[config.mk]
export PLATFORM = ihp-sg13g2
export DESIGN_NAME = dly_tap_ctrl
export DESIGN_NICKNAME = d
export VERILOG_FILES = /design/src/rtl/dly_tap_ctrl.sv
export SDC_FILE = /design/constraint.sdc
export NUM_CORES = 1
export LEC_CHECK = 0
export BUFFER_PORTS_ARGS = -buffer_cell sg13g2_buf_2
export CAP_MARGIN = 20
export CORE_ASPECT_RATIO = 1.4
export CORE_MARGIN = 20
export CORE_UTILIZATION = 52
export DETAILED_ROUTE_END_ITERATION = 12
export GPL_ROUTABILITY_DRIVEN = 0
export MAX_ROUTING_LAYER = Metal4
export PLACE_DENSITY_LB_ADDON = 0.1
export SYNTH_ARGS = -nofsm -noshare
export SYNTH_HDL_FRONTEND = slang
export SYNTH_SLANG_ARGS = --single-unit
[constraint.sdc]
create_clock -name CLK_IN -period 1.2 [get_ports CLK_IN]
set_input_delay 0.24 -clock CLK_IN [delete_from_list [all_inputs] [get_ports CLK_IN]]
set_output_delay 0.24 -clock CLK_IN [all_outputs]
set_load 0.01 [all_outputs]
[src/rtl/dly_tap_ctrl.sv]
// Tap-control sequencer for the input-delay primitive: optional DLY_LOAD, then
// single-tap DLY_ADJ steps toward the requested tap, verifying each step by read-back.
module dly_tap_ctrl #(
  parameter int unsigned PULSE_CYCLES  = 2,
  parameter int unsigned SETTLE_CYCLES = 2
) (
  input  logic       CLK_IN,
  input  logic       RST,
  input  logic       START,
  input  logic       LOAD_FIRST,
  input  logic [5:0] TARGET_TAP,
  input  logic [5:0] DLY_TAP_VALUE,
  output logic       DLY_LOAD,
  output logic       DLY_ADJ,
  output logic       DLY_INCDEC,
  output logic       BUSY,
  output logic       DONE,
  output logic       ERROR,
  output logic [5:0] STEP_COUNT
);

  if (PULSE_CYCLES < 1 || PULSE_CYCLES > 4) begin : g_bad_pulse
    $fatal(1, "%m: PULSE_CYCLES=%0d outside legal range 1..4", PULSE_CYCLES);
  end
  if (SETTLE_CYCLES < 2 || SETTLE_CYCLES > 15) begin : g_bad_settle
    $fatal(1, "%m: SETTLE_CYCLES=%0d outside legal range 2..15", SETTLE_CYCLES);
  end

  localparam logic [3:0] PULSE_LAST  = 4'(PULSE_CYCLES - 1);
  localparam logic [3:0] SETTLE_LAST = 4'(SETTLE_CYCLES - 1);

  typedef enum logic [2:0] {
    IDLE, LOAD_HI, LOAD_LO, CMP, ADJ_HI, ADJ_LO, CHECK
  } state_t;

  state_t     state;
  logic [5:0] target;
  logic [5:0] prev_tap;
  logic [3:0] cnt;
  logic       rdy;
  logic       step_ok;

  assign step_ok = DLY_INCDEC ? (DLY_TAP_VALUE == prev_tap + 6'd1)
                              : (DLY_TAP_VALUE == prev_tap - 6'd1);

  always_ff @(posedge CLK_IN or negedge RST) begin
    if (!RST) begin
      state      <= IDLE;
      target     <= '0;
      prev_tap   <= '0;
      cnt        <= '0;
      rdy        <= 1'b0;
      DLY_LOAD   <= 1'b0;
      DLY_ADJ    <= 1'b0;
      DLY_INCDEC <= 1'b0;
      BUSY       <= 1'b0;
      DONE       <= 1'b0;
      ERROR      <= 1'b0;
      STEP_COUNT <= '0;
    end else begin
      // rdy holds off acceptance for the first edge after reset release
      rdy   <= 1'b1;
      DONE  <= 1'b0;
      ERROR <= 1'b0;
      case (state)
        IDLE: begin
          if (START && rdy) begin
            target     <= TARGET_TAP;
            STEP_COUNT <= '0;
            BUSY       <= 1'b1;
            if (LOAD_FIRST) begin
              DLY_LOAD <= 1'b1;
              cnt      <= PULSE_LAST;
              state    <= LOAD_HI;
            end else begin
              state <= CMP;
            end
          end
        end
        LOAD_HI: begin
          if (cnt == '0) begin
            DLY_LOAD <= 1'b0;
            cnt      <= SETTLE_LAST;
            state    <= LOAD_LO;
          end else begin
            cnt <= cnt - 4'd1;
          end
        end
        LOAD_LO: begin
          if (cnt == '0) state <= CMP;
          else           cnt   <= cnt - 4'd1;
        end
        CMP: begin
          if (DLY_TAP_VALUE == target) begin
            DONE  <= 1'b1;
            BUSY  <= 1'b0;
            state <= IDLE;
          end else begin
            DLY_INCDEC <= (target > DLY_TAP_VALUE);
            prev_tap   <= DLY_TAP_VALUE;
            if (STEP_COUNT != 6'd63) STEP_COUNT <= STEP_COUNT + 6'd1;
            DLY_ADJ <= 1'b1;
            cnt     <= PULSE_LAST;
            state   <= ADJ_HI;
          end
        end
        ADJ_HI: begin
          if (cnt == '0) begin
            DLY_ADJ <= 1'b0;
            cnt     <= SETTLE_LAST;
            state   <= ADJ_LO;
          end else begin
            cnt <= cnt - 4'd1;
          end
        end
        ADJ_LO: begin
          if (cnt == '0) state <= CHECK;
          else           cnt   <= cnt - 4'd1;
        end
        CHECK: begin
          if (step_ok) begin
            state <= CMP;
          end else begin
            ERROR <= 1'b1;
            BUSY  <= 1'b0;
            state <= IDLE;
          end
        end
        default: state <= IDLE;
      endcase
    end
  end

endmodule

Yosys cells after proc, flatten, opt, wreduce, memory -nomap -nowiden --
Cells that the tools add are included.
Cells by class: reduce and logical (&&, ||, !) cells 18, equal/unequal tests 21, magnitude comparators 1, bitwise operators 1, add/sub/neg operators 4, mux-type cells 34
Operator list (count):
- $ne A2 B2 Y1 const B | 11
- $pmux W3 S7 | 1
- $mux W4 | 5
- $eq A6 B6 Y1 | 3
- $mux W3 | 6
- $mux W6 | 3
- $pmux W4 S4 | 1
- $add A6 B1 Y6 const B | 2
- $mux W1 | 12
- $pmux W6 S2 | 1
- $reduce_and A4 Y1 | 3
- $reduce_and A5 Y1 | 2
- $eq A3 B3 Y1 const B | 3
- $eq A3 B2 Y1 const B | 2
- $gt A6 B6 Y1 | 1
- $ne A6 B6 Y1 const B | 1
- $reduce_bool A2 Y1 | 3
- $sub A6 B1 Y6 const B | 1
- $logic_not A4 Y1 | 1
- $mux W2 | 2
- $pmux W1 S2 | 2
- $reduce_and A2 Y1 | 2
- $reduce_bool A4 Y1 | 1
- $reduce_or A2 Y1 | 2
- 8 further kinds | 8
Word-level totals: register bits after elaboration 32, output and inout port bits 12, logic and storage cells 91

Depth between registers and ports, before layout --
Gate-level depths: netlist of the first run.
depth in word-level cells 5, depth in mapped cells 7, depth with buffers taken out 6

Worst setup path after synthesis of the first run --
No wires, ideal clock.
kind input-to-reg, start point in DLY_TAP_VALUE[5], end point reg DLY_INCDEC, arrival 1.006 ns, buffers on the path 2, path slack 0.076 ns, stages 7, path through xor2_1 nor4_2 nand3_1 buf_4 and2_1 buf_4 mux2_1
Between the ends: word-level cells in the longest chain between the ends 3, elaborated cells between the ends (all ways) 4, those cells by class order compare (1); eq/ne (1); bitwise (1); reduce/logical (1)
RTL lines:
- from (decl) | RTL line 12 | input logic [5:0] DLY_TAP_VALUE,
- branches (longest 3 deep; another with $gt A6 B6 Y1)
- to (signal assigned) | RTL line 99 | DLY_INCDEC <= (target > DLY_TAP_VALUE);
- to (decl) | RTL line 15 | output logic DLY_INCDEC,
Several ways; the timed one is not identified. A chain may end at the register's enable or synchronous reset.

Worst setup path in the final report of the first run --
start point reg prev_tap[2], end point reg state[0]
Between the ends: word-level cells in the longest chain between the ends 5, elaborated cells between the ends (all ways) 7, those cells by class add/sub (2); eq/ne (2); mux (3)
RTL lines:
- from (decl) | RTL line 38 | logic [5:0] prev_tap;
- from (signal assigned) | RTL line 50 | prev_tap <= '0;
- from (signal assigned) | RTL line 100 | prev_tap <= DLY_TAP_VALUE;
- $sub A6 B1 Y6 / $add A6 B1 Y6 (equally long branches) | RTL line 44, 43
- $eq A6 B6 Y1, on equally long branches | RTL line 44, 43
- $mux W1 (*) | RTL line 43 | assign step_ok = DLY_INCDEC ? (DLY_TAP_VALUE == prev_tap + 6'd1)
- $mux W2 (*) | RTL line 121 | if (step_ok) begin
- $pmux W3 S7 (*) | RTL line 65 | case (state)
- to (signal assigned) | RTL line 48 | state <= IDLE;
- to (signal assigned) | RTL line 122 | state <= CMP;
- to (signal assigned) | RTL line 126 | state <= IDLE;
- to (decl) | RTL line 36 | state_t state;
Every way passes the cells marked *; elsewhere a longest branch is shown, timed or not.

==> results of run 1 <==
state kept, by name, indices dropped and copies added, names as in the netlist, 3 cells and up:
register,cells
prev_tap,6
state,3
target,6
cnt,4
STEP_COUNT,6
worst min-delay path by stage:
stage               depth (start not counted)             to
global route                                2      target[5]
floorplan                                   2         cnt[3]
detailed placement                          1  STEP_COUNT[5]
finish                                      2      target[5]
CTS                                         2      target[5]
global placement                            2        DLY_ADJ
repair_timing:
action                                  in CTS  in global routing
setup buffers                                0                  5
resized for setup                            2                 10
endpoints found under the setup margin       8                 23
pin swaps                                    0                 13
report_power, final:
part           internal, W  switching [W]
registers          0.00205       0.000311
logic             0.000920       0.000840
clock network     0.000274       0.000248
cell type report:
| class | instances | area (um2) | area share [%] |
|---|---|---|---|
| timing repair buffer | 65 | 551.6 | 13.29 |
| clock buffer | 9 | 130.6 | 3.148 |
| multi-input combinational | 160 | 1814 | 43.73 |
| tie | 1 | 7.258 | 0.1749 |
| inverter | 12 | 70.76 | 1.705 |
| sequential | 32 | 1575 | 37.95 |
worst reg2reg max path, delay by kind of cell, from the launching register on:
| kind | cells | stage delay (ps) |
|---|---|---|
| AND/OR/NAND/NOR | 2 | 320 |
| flip-flops | 1 | 210 |
| buffers and inverters | 2 | 200 |
| AO/OA/AOI/OAI | 2 | 190 |
| XOR/XNOR | 1 | 100 |
cell families after synthesis:
group / count (synthesis) / share of synthesized area [%]
simple gates: 90 / 25.29
mux: 16 / 8.806
compound gates: 46 / 12.91
buf+inv: 21 / 4.995
xor+xnor: 8 / 3.296
flops: 32 / 44.50
other cells: 1 / 0.2060
cell usage in the layout, fill, tap and decap left out, types with 7 or more instances in the layout:
cell       n
mux2_1    15
dfrbpq_1  28
a21oi_1   13
nand3_1    8
buf_2     31
nor2b_1   12
buf_1     32
buf_4     10
nand4_1    7
a22oi_1   11
o21ai_1   18
nor2_1     8
nand2_1   11
inv_1     11
routing by layer:
metal   track usage, %  vias to the layer above
Metal2           19.79                      772
Metal4               0                        0
Metal3           7.418                       39
Metal5               -                        -
Metal1               -                      924
per-stage QoR:
| step | cell area (um2) | util, % | setup TNS (ps) | setup WS [ps] | power, W |
|---|---|---|---|---|---|
| after floorplan | 3524 | - | 0 | 75.92 | 0.003492 |
| after global placement | 3917 | 59.97 | -672.5 | -66.62 | 0.003928 |
| after detailed placement | 3917 | 59.97 | -742.8 | -85.68 | 0.004021 |
| after CTS | 4061 | 62.17 | 0 | 25.27 | 0.004555 |
| after global routing | 4150 | 63.53 | -14.00 | -12.93 | 0.004911 |
| final | 4150 | 63.53 | 0 | 56.00 | 0.004638 |
==> results.md, run 1 <==
- The flow ran to the end, and the final reports show no timing, DRC or antenna violations.
- Ranked by total cell area, the synthesized netlist is headed by dfrbpq_1 44%, mux2_1 7.7%, o21ai_1 4.6%, a22oi_1 3.4%, a21oi_1 3.3%.
- Setup repair after global routing could not meet its margin everywhere.
- The clock insertion delay at the later pin of the skew report is around 220 ps.
- STA classifies the critical path startpoint as a flop.
- The pre-antenna-repair detailed-routing pass consisted of 4 iterations.
- In this run the static leakage power is 170.2 nW.
- On the critical path the largest part of the delay comes from simple AND/OR/NAND/NOR gates.
- The largest individual stage delay along the critical path comes from the cell dfrbpq_2.
- The maximum number of pins on one net before global-route repair is 9.
- The number of hold-slack violations in the final timing report is 0.
- The commonest cells after synthesis are 32 x dfrbpq_1, 18 x o21ai_1, 15 x mux2_1.
- In the routed design, unresolved DRC markers number 0.
- The number of core rows is 25.
- The chip height is around 140 um.
- In the post-synthesis netlist, the cell with the most instances is dfrbpq_1.
- The count of hold buffers inserted by post-cts repair is 0.
- Detailed placement ended at an HPWL of between 5 and 6 mm.
- The ratio of cells with drive above 1 in the final layout is 21.51%.
- The wire length of the first global-routing pass is around 11 mm.
- The post-synth net total is 230.
- The placeable core region is between 6000 and 7000 um2.
- The share of the clock period used by the worst path is roughly 95%.
- The count of unique library cells instantiated by Yosys is 37.
- The number of max-fanout violations in the final report is 0.
- The most area-hungry cell type in the Yosys netlist is dfrbpq_1.
- The most used flip-flop cell after synthesis is dfrbpq_1.
- The detailed router put a total of between 4 and 5 mm of wire on Metal2.
- The nature of the critical path endpoint is a flop.
- The routed layout has ~1,700 vias.
- The final wirelength is just under 7 mm.
- Summed over all nets, wire length on Metal4 after detailed routing comes to 183 um.
- The number of buffer and inverter stages on the critical path is 2.
- The register area share after synthesis is approximately 44%.
- Counting the fill cells in the layout gives roughly 350.
- The design received a total of 0 well taps at floorplan.
- The transition time at the pin with the least slew margin is roughly 240 ps.
- The worst register-to-register path has a depth of 7.
- Setup violations remaining at the end of the flow were counted as 0.
- Across all register-to-register paths, the minimum setup slack is around 56 ps.
- The count of H-tree levels built during CTS is 3.
- In this run the critical register-to-register path is launched from prev_tap[2].
- The number of max-slew violations in the final report is 0.
- The average size of a mapped cell is approximately 16 um2.
- The horizontal die dimension is 109.6 um.
- The iteration-0 DRC count of the detailed router is roughly 140.
- The highest ir drop seen on vdd is between 20,000 and 25,000 uV.
- The relative slew slack is 90.43%.
- The worst register-to-register path ends at state[0].
- For this design the ratio of total power to cell area is approximately 1100 nW/um2.
- Wire segments on Metal3 add up to 2.379 mm in the final route.
- The clock tree root driver cell is buf_4.
- The initial antenna violation count is 0.
- The total of flip-flops plus latches after synthesis is 32.
- The largest single stage delay on the critical path is 210 ps.
- The post-detailed-route via-to-cell ratio is approximately 6.2.
- Clock tree synthesis inserted a total of 9 buffers.
- The TritonCTS clock tree is built.
- For the worst setup path, the data required time is about 1300 ps.
- The startpoint-to-endpoint class of the critical path is reg2reg.
- The area enclosed by the die boundary is between 15,000 and 20,000 um2.
- For this design, the sink count on the clock tree is 32.
- The summed instance area of the synthesized netlist is ~3500 um2.
- 0 antenna diodes ended up in the layout.
- The path type of the worst min-delay path is in2reg.
- The number of global-route vias before repair is 1,739.
- Clock-pin slew was measured on the worst setup and hold paths at ~40 ps.
- For the finished layout, the period the worst path requires is about 1100 ps.
- Traced cell by cell, the critical path runs through buf_8 > xor2_1 > or3_1 > a22oi_1 > nand4_1 > buf_2 > o21ai_1.
- The count of warnings emitted by yosys is 1.
- The peak clock frequency supported by timing is 874.1 MHz.
- The number of cells on the critical path is 7.
- The worst-path maximum fanout is 5.
- The startpoint identified for the worst hold timing path is TARGET_TAP[5].
- The total of max-cap violations is 0.
- Pin placement for this block handled 28 I/O pins.
- The startpoint of the worst setup timing path is prev_tap[2].
- In this run the top signal layer used is Metal4.
- Hold is met by roughly 220 ps.
- The global-route usage over all layers is 8.905%.
- The net count reported at finish is between 200 and 300.
- The buffer levels on the longest clock path is 2.
- Clock skew on the completed layout was measured at a little over 4 ps.
- In this run the worst setup path terminates at state[0].
- The critical path data arrival time is 1230 ps.
- The number of cells in the design after placement is around 270.
- Input and output buffers added on the ports amount to 27.
- The area growth from synthesis to layout is 17.77%.
- The finished layout holds 279 standard cells, fillers aside.
- After technology mapping, the gate count stands at 214.
- The average wire length per cell after detail routing is ~24 um.
- The effective utilization at floorplan is a little over half.
- The top cell type's share of synthesized area is approximately 44%.
- For this run the aggregate overflow at the end of global routing stands at 0.
- The count of nets left with antenna violations once routing finished came out at 0.
No activity file was read; power rests on OpenSTA's default activity.
==> run 2: changes to the inputs <==
--- a/constraint.sdc
+++ b/constraint.sdc
@@ -3,2 +3,2 @@
 set_output_delay 0.24 -clock CLK_IN [all_outputs]
-set_load 0.01 [all_outputs]
+set_load 0.1 [all_outputs]
==> results.md, run 2 (synthesized netlist as in run 1, its figures left out) <==
- The count of H-tree levels built during CTS is 3 (unchanged).
- The net count reported at finish was 293 (-1.3%).
- The peak clock frequency supported by timing is 876.1 MHz (+0.23%).
- The effective utilization at floorplan is 53.94% (unchanged).
- The switching share of power is 36.36% (+6.2 points).
- The nature of the critical path endpoint is a flop.
- The worst setup path is launched from a flop.
- The source of the worst hold timing path is TARGET_TAP[2].
- The switching power of the nets is 0.001861 W (+33%).
- The worst hold slack was 217.5 ps (+1.991 ps).
- The buffer levels on the longest clock path is 2 (unchanged).
- The ratio of cells with drive above 1 in the final layout is 20.64% (-0.86 points).
- The number of buffer and inverter stages on the critical path is 2 (unchanged).
- The CTS clock-pin slew for the worst setup and hold paths is 40 ps (about the same).
- The cell area after placement is 3926 um2 (+0.23%).
- The number of max-fanout violations in the final report came to 0 (unchanged).
- The highest ir drop seen on vdd is 10,300 uV (-49%).
- The clock sink count came to 32 (unchanged).
- The number of hold-slack violations in the final timing report was 0 (unchanged).
- The number of buffer cells added on primary ports is 27 (unchanged).
- The worst-path maximum fanout is 5 (unchanged).
- The leakage power is 168.5 nW (-1.0%).
- The count of filler cells inserted in the layout is 358 (+2.6%).
- The final critical delay including setup and external delays came to 1141 ps (-2.599 ps).
- The total negative setup slack was 0 ps (unchanged).
- The sequential share of power is 46.2% (-4.6 points).
- The total congestion overflow came to 0 (unchanged).
- The number of max-slew violations in the final report is 0 (unchanged).
- The number of top-level design ports was 28 (unchanged).
- The flow ran to the end, and the final reports show no timing, DRC or antenna violations.
- The critical path data arrival time was 1230 ps (about the same).
- The capturing point of the worst reg2reg path is state[0].
- The inserted tap cell count is 0 (unchanged).
- The slack of the worst reg-to-reg path was 60 ps (about the same).
- The maximum number of pins on one net before global-route repair came to 9 (unchanged).
- The DRC violations left was 0 (unchanged).
- The clock buffer count from CTS was 9 (unchanged).
- The horizontal die dimension was 109.6 um (unchanged).
- The final cell area excluding filler cells is 4133 um2 (-0.39%).
- The path type of the worst min-delay path is in2reg.
- The required time reported for the critical path endpoint was 1290 ps (about the same).
- The wire length of the first global-routing pass is 10.93 mm (+0.73%).
- The hold-critical path depth is 2 (unchanged).
- The clock network fraction of design power is 11.5% (+0.2 points).
- The number of detailed-route iterations in the first pass is 4 (unchanged).
- The relative slew slack is 90.02% (-0.41 points).
- The Metal2 wire length was 4.176 mm (unchanged).
- The number of core rows was 25 (unchanged).
- The setup fix buffers added after clock tree synthesis is 0 (unchanged).
- The via total after detailed routing was 1,756 (+1.2%).
- Walking the worst path, the cells encountered are buf_1 > xor2_1 > or3_1 > a22oi_1 > nand4_1 > buf_2 > o21ai_1.
- The count of hold buffers inserted by post-cts repair is 0 (unchanged).
- The remaining antenna violation count after routing is 0 (unchanged).
- The detailed-placement wirelength estimate was 5.494 mm (+2.4%).
- The clock tree root driver cell is buf_4.
- The worst-path cell with the longest stage delay is dfrbpq_2.
- The worst clock skew is 4.162 ps (+0.08459 ps).
- The placeable core region is 6532 um2 (unchanged).
- The number of global-route vias before repair was 1,704 (-2.0%).
- The startpoint-to-endpoint class of the critical path is reg2reg.
- The post-detailed-route via-to-cell ratio is 6.249 (+0.49%).
- The wire length on Metal3 was 2.468 mm (+3.7%).
- The average wire length per cell after detail routing was 24.70 um (+2.3%).
- The iteration-0 DRC count of the detailed router was 177 (+24%).
- The end of the worst hold path is target[2].
- Setup repair after global routing could not meet its margin everywhere.
- The largest stage delay on the critical path is 210 ps (about the same).
- On the critical path the largest part of the delay comes from simple AND/OR/NAND/NOR gates.
- The highest layer touched by signal routing is Metal4.
- The area enclosed by the die boundary is 15,050 um2 (unchanged).
- The chip height is 137.4 um (unchanged).
- The share of the clock period used by the worst path came to 95.12% (-0.22 points).
- The initial antenna violation count is 0 (unchanged).
- The internal power is 0.003258 W (+0.59%).
- The number of cell instances on the worst register-to-register path was 7 (unchanged).
- The diode insertion count for antenna repair is 0 (unchanged).
- The final setup violation count is 0 (unchanged).
- The total of max-cap violations came to 0 (unchanged).
- The reg-to-reg startpoint is prev_tap[2].
- The area of the multi-input gates is 1796 um2 (-1.0%).
- TritonCTS built the clock tree.
- The library cell used most frequently in the layout, excluding fill and tap cells, is buf_1.
- From synthesis to final layout, the design area changed by 17.30%.
- In the final layout, the registers with the most flip-flops are STEP_COUNT (6), prev_tap (6), target (6).
- The total Metal4 wirelength after detailed routing is 296 um (+62%).
- The power per cell area is 1239 nW/um2 (+11%).
- In the layout the commonest cells are 35 x buf_1, 31 x buf_2, 26 x dfrbpq_1.
- The combinational share of power is 42.3% (+4.4 points).
- The final wirelength is 6.941 mm (+3.0%).
- The clock insertion delay at the later pin of the skew report is 220 ps (about the same).
- The global-route usage over all layers was 9.046% (+0.14 points).
- The total area of sequential cells is 1579 um2 (+0.23%).
- The transition time at the pin with the least slew margin is 250.3 ps (+10.26 ps).
[run 2: routing by layer]
metal,GRT usage (%),vias up
Metal5,-,-
Metal3,7.725,54
Metal4,0.09422,0
Metal2,19.76,781
Metal1,-,921
[run 2: how the worst max path moves through the flow]
stage / start / end / slack [ps] / cells past startpoint
detailed placement: DLY_TAP_VALUE[2] / prev_tap[5] / -110 / 7
global placement: DLY_TAP_VALUE[2] / prev_tap[1] / -70 / 7
floorplan: STEP_COUNT[2] / STEP_COUNT[0] / 7 / 5
global route: prev_tap[2] / state[0] / -20 / 7
finish: prev_tap[2] / state[0] / 60 / 7
CTS: target[0] / STEP_COUNT[4] / 20 / 8
[run 2: stage by stage]
stage,cells,util [%],power [W],setup WS (ps)
after global placement,266,60.11,0.004395,-71.44
after detailed placement,266,60.11,0.004501,-106.1
final,281,63.28,0.005120,58.60
after CTS,281,62.81,0.005096,18.75
after global routing,281,63.28,0.005390,-16.32
after floorplan,214,-,0.003950,7.188
[run 2: final cells by class]
type / instances / share of cell area, %
Clock buffer: 15 / 4.214
Inverter: 12 / 1.712
Multi-Input combinational cell: 160 / 43.46
Sequential cell: 32 / 38.19
Tie cell: 1 / 0.1756
Timing Repair Buffer: 61 / 12.25
[run 2: what timing repair did]
item	in CTS	in global routing
gates resized for setup	1	7
endpoints found under the setup margin	7	20
pin swaps	0	1
[run 2: worst reg2reg max path, delay by kind of cell (launching register included)]
kind                      cells  stage delay [ps]
and+or+nand+nor               2              270
AOI/OAI and AO/OA             2              220
xor gates and xnor gates      1              110
DFF                           1              210
buffers and inverters         2              210
[run 2: power by group through the flow]
stage                     Sequential (W)  Clock [W]  Combinational [W]
final                            0.00237   0.000589            0.00216
after global routing             0.00242   0.000650            0.00232
after CTS                        0.00235   0.000602            0.00215
after detailed placement         0.00236          0            0.00214
after global placement           0.00233          0            0.00206
after floorplan                  0.00274          0            0.00121
==> run 3: changes to the inputs <==
- MAX_ROUTING_LAYER: Metal4 -> default
- clock period: 1.2 -> 1 ns (I/O delays scaled with it)
==> results.md, run 3 (synthesized netlist as in run 1, its figures left out) <==
- Walking the worst path, the cells encountered are or4_1 > mux2_1 > xnor2_1 > nand4_1 > buf_2 > o21ai_1.
- The final design utilization was 69.83% (+6.6 points).
- The highest ir drop seen on vdd came to 10,150 uV (-1.4%).
- The number of buffer cells added on primary ports is 27 (unchanged).
- The number of top-level design ports is 28 (unchanged).
- The leakage power is 148.3 nW (-12%).
- The final reports fail on negative setup slack.
- The global-route usage over all layers is 6.758% (-2.3 points).
- The transition time at the pin with the least slew margin was 220.7 ps (-29.57 ps).
- The DRC violations left is 0 (unchanged).
- The clock sink count is 32 (unchanged).
- The number of global-route vias before repair is 1,813 (+6.4%).
- The average wire length per cell after detail routing is 22.32 um (-9.6%).
- The share of the clock period used by the worst path is 114.4% (+19 points).
- The number of max-slew violations in the final report was 0 (unchanged).
- The number of detailed-route iterations in the first pass was 4 (unchanged).
- The inserted tap cell count is 0 (unchanged).
- The final worst-path setup slack was -144.2 ps (-202.8 ps).
- The peak clock frequency supported by timing was 873.9 MHz (-0.25%).
- The total of max-cap violations is 0 (unchanged).
- The wire length on Metal3 is 2.438 mm (-1.2%).
- The total congestion overflow is 0 (unchanged).
- The area enclosed by the die boundary is 15,050 um2 (unchanged).
- The worst hold slack is 175.8 ps (-41.71 ps).
- The final setup violation count is 20 (+20).
- The run finished, with violations left.
- The total Metal4 wirelength after detailed routing came to 371 um (+25%).
- The diode insertion count for antenna repair came to 0 (unchanged).
- The net count reported at finish was 334 (+14%).
- The top cell types in the final layout, fill and taps aside, are 69 x buf_1, 33 x buf_2, 23 x dfrbpq_1.
- The required time reported for the critical path endpoint is 1090 ps (-200 ps).
- The clock insertion delay at the later pin of the skew report is 220 ps (about the same).
- The chip height is 137.4 um (unchanged).
- The final wirelength is 7.209 mm (+3.9%).
- The number of hold-slack violations in the final timing report is 0 (unchanged).
- The count of H-tree levels built during CTS is 3 (unchanged).
- The remaining antenna violation count after routing is 0 (unchanged).
- The ratio of cells with drive above 1 in the final layout is 24.15% (+3.5 points).
- The iteration-0 DRC count of the detailed router is 186 (+5.1%).
- The largest individual stage delay along the critical path comes from the cell or4_1.
- The power per cell area is 1435 nW/um2 (+16%).
- The clock tree root driver cell is buf_4.
- The startpoint-to-endpoint class of the critical path is reg2reg.
- The horizontal die dimension is 109.6 um (unchanged).
- The wire length of the first global-routing pass is 11.46 mm (+4.9%).
- The final cell area excluding filler cells was 4561 um2 (+10%).
- TritonCTS built the clock tree.
- The critical path data arrival time is 1240 ps (about the same).
- The path type of the worst min-delay path is in2reg.
- The total negative setup slack is -1253 ps (-1253 ps).
- The largest stage delay on the critical path is 220 ps (about the same).
- The detailed-placement wirelength estimate is 5.642 mm (+2.7%).
- The cell area after placement came to 4238 um2 (+7.9%).
- The final critical delay including setup and external delays is 1144 ps (+2.842 ps).
- The largest registers in the layout are STEP_COUNT (6), prev_tap (6), target (6).
- The worst clock skew is 3.814 ps (-0.3478 ps).
- Setup repair after global routing could not meet its margin everywhere.
- The relative area change from synthesis to final layout is 29.45%.
- The post-detailed-route via-to-cell ratio is 5.981 (-4.3%).
- The kind of start point of the critical path is a flop.
- The Metal2 wire length is 4.398 mm (+5.3%).
- The sum of internal, switching and leakage power is 0.006547 W (+28%).
- The total area of sequential cells is 1584 um2 (+0.34%).
- The effective utilization at floorplan is 53.94% (unchanged).
- The most common cell after layout, fill and taps aside is buf_1.
- The initial antenna violation count was 0 (unchanged).
- The CTS clock-pin slew for the worst setup and hold paths is 40 ps (about the same).
- The worst-path maximum fanout is 6 (+1).
- The buffer levels on the longest clock path is 2 (unchanged).
- The area of the multi-input gates came to 1842 um2 (+2.5%).
- STA classifies the critical path endpoint as a flop.
- The number of core rows came to 25 (unchanged).
- The count of filler cells inserted in the layout was 330 (-7.8%).
- The clock buffer count from CTS is 9 (unchanged).
- The number of max-fanout violations in the final report was 0 (unchanged).
- The maximum number of pins on one net before global-route repair was 9 (unchanged).
- The via total after detailed routing is 1,932 (+10%).
- The relative slew slack was 91.20% (+1.2 points).
- The placeable core region came to 6532 um2 (unchanged).
==> run 3: layer usage <==
layer,global-route usage (%),share of wire [%]
Metal5,0,0
Metal4,0.06281,5.1
Metal3,7.985,34
Metal2,20.67,61
==> run 3: cell type report <==
cell class / instances / share of cell area [%]
Clock buffer: 16 / 3.978
Inverter: 12 / 1.710
Multi-Input combinational cell: 160 / 40.37
Sequential cell: 32 / 34.73
Tie cell: 1 / 0.1591
Timing Repair Buffer: 102 / 19.05
==> run 3: report_power, final <==
group | internal, W | switching, W | total [W]
Combinational | 0.00131 | 0.00173 | 0.00304
Sequential | 0.00247 | 0.000317 | 0.00279
Clock | 0.000407 | 0.000312 | 0.000719
Total | 0.00419 | 0.00236 | 0.00655
==> run 3: final timing paths <==
check | startpoint | to | slack (ps) | depth (start not counted)
max | prev_tap[0] | state[0] | -140 | 6
min | TARGET_TAP[2] | target[2] | 180 | 2
min in group asynchronous | RST | cnt[1] | 220 | 1
max in group asynchronous | RST | DLY_INCDEC | 450 | 3
max reg2reg | prev_tap[0] | state[0] | -140 | 6
min reg2reg | DLY_ADJ | DLY_ADJ | 300 | 2
==> run 3: stage by stage <==
stage | setup WS, ps | cells
2_1_floorplan | -146.1 | 214
3_3_place_gp | -127.3 | 299
3_5_place_dp | -184.4 | 299
4_1_cts | -92.37 | 319
5_1_grt | -172.9 | 323
6_report | -144.2 | 323
==> run 3: worst max-delay path: cells and delay by family (launching register included) <==
kind / cells / cell delay, ps
xor gates and xnor gates: 1 / 130
DFF: 1 / 210
AOI/OAI and AO/OA: 1 / 80
and+or+nand+nor: 2 / 350
buffers and inverters: 1 / 110
muxes: 1 / 150
==> run 3: repair_timing <==
| action | in CTS | in global routing |
|---|---|---|
| setup buffers | 4 | 5 |
| pin swaps | 12 | 8 |
| hold buffers | 0 | 0 |
| hold endpoints to repair | 0 | 0 |
| endpoints found under the setup margin | 23 | 25 |
| gates resized for setup | 13 | 6 |
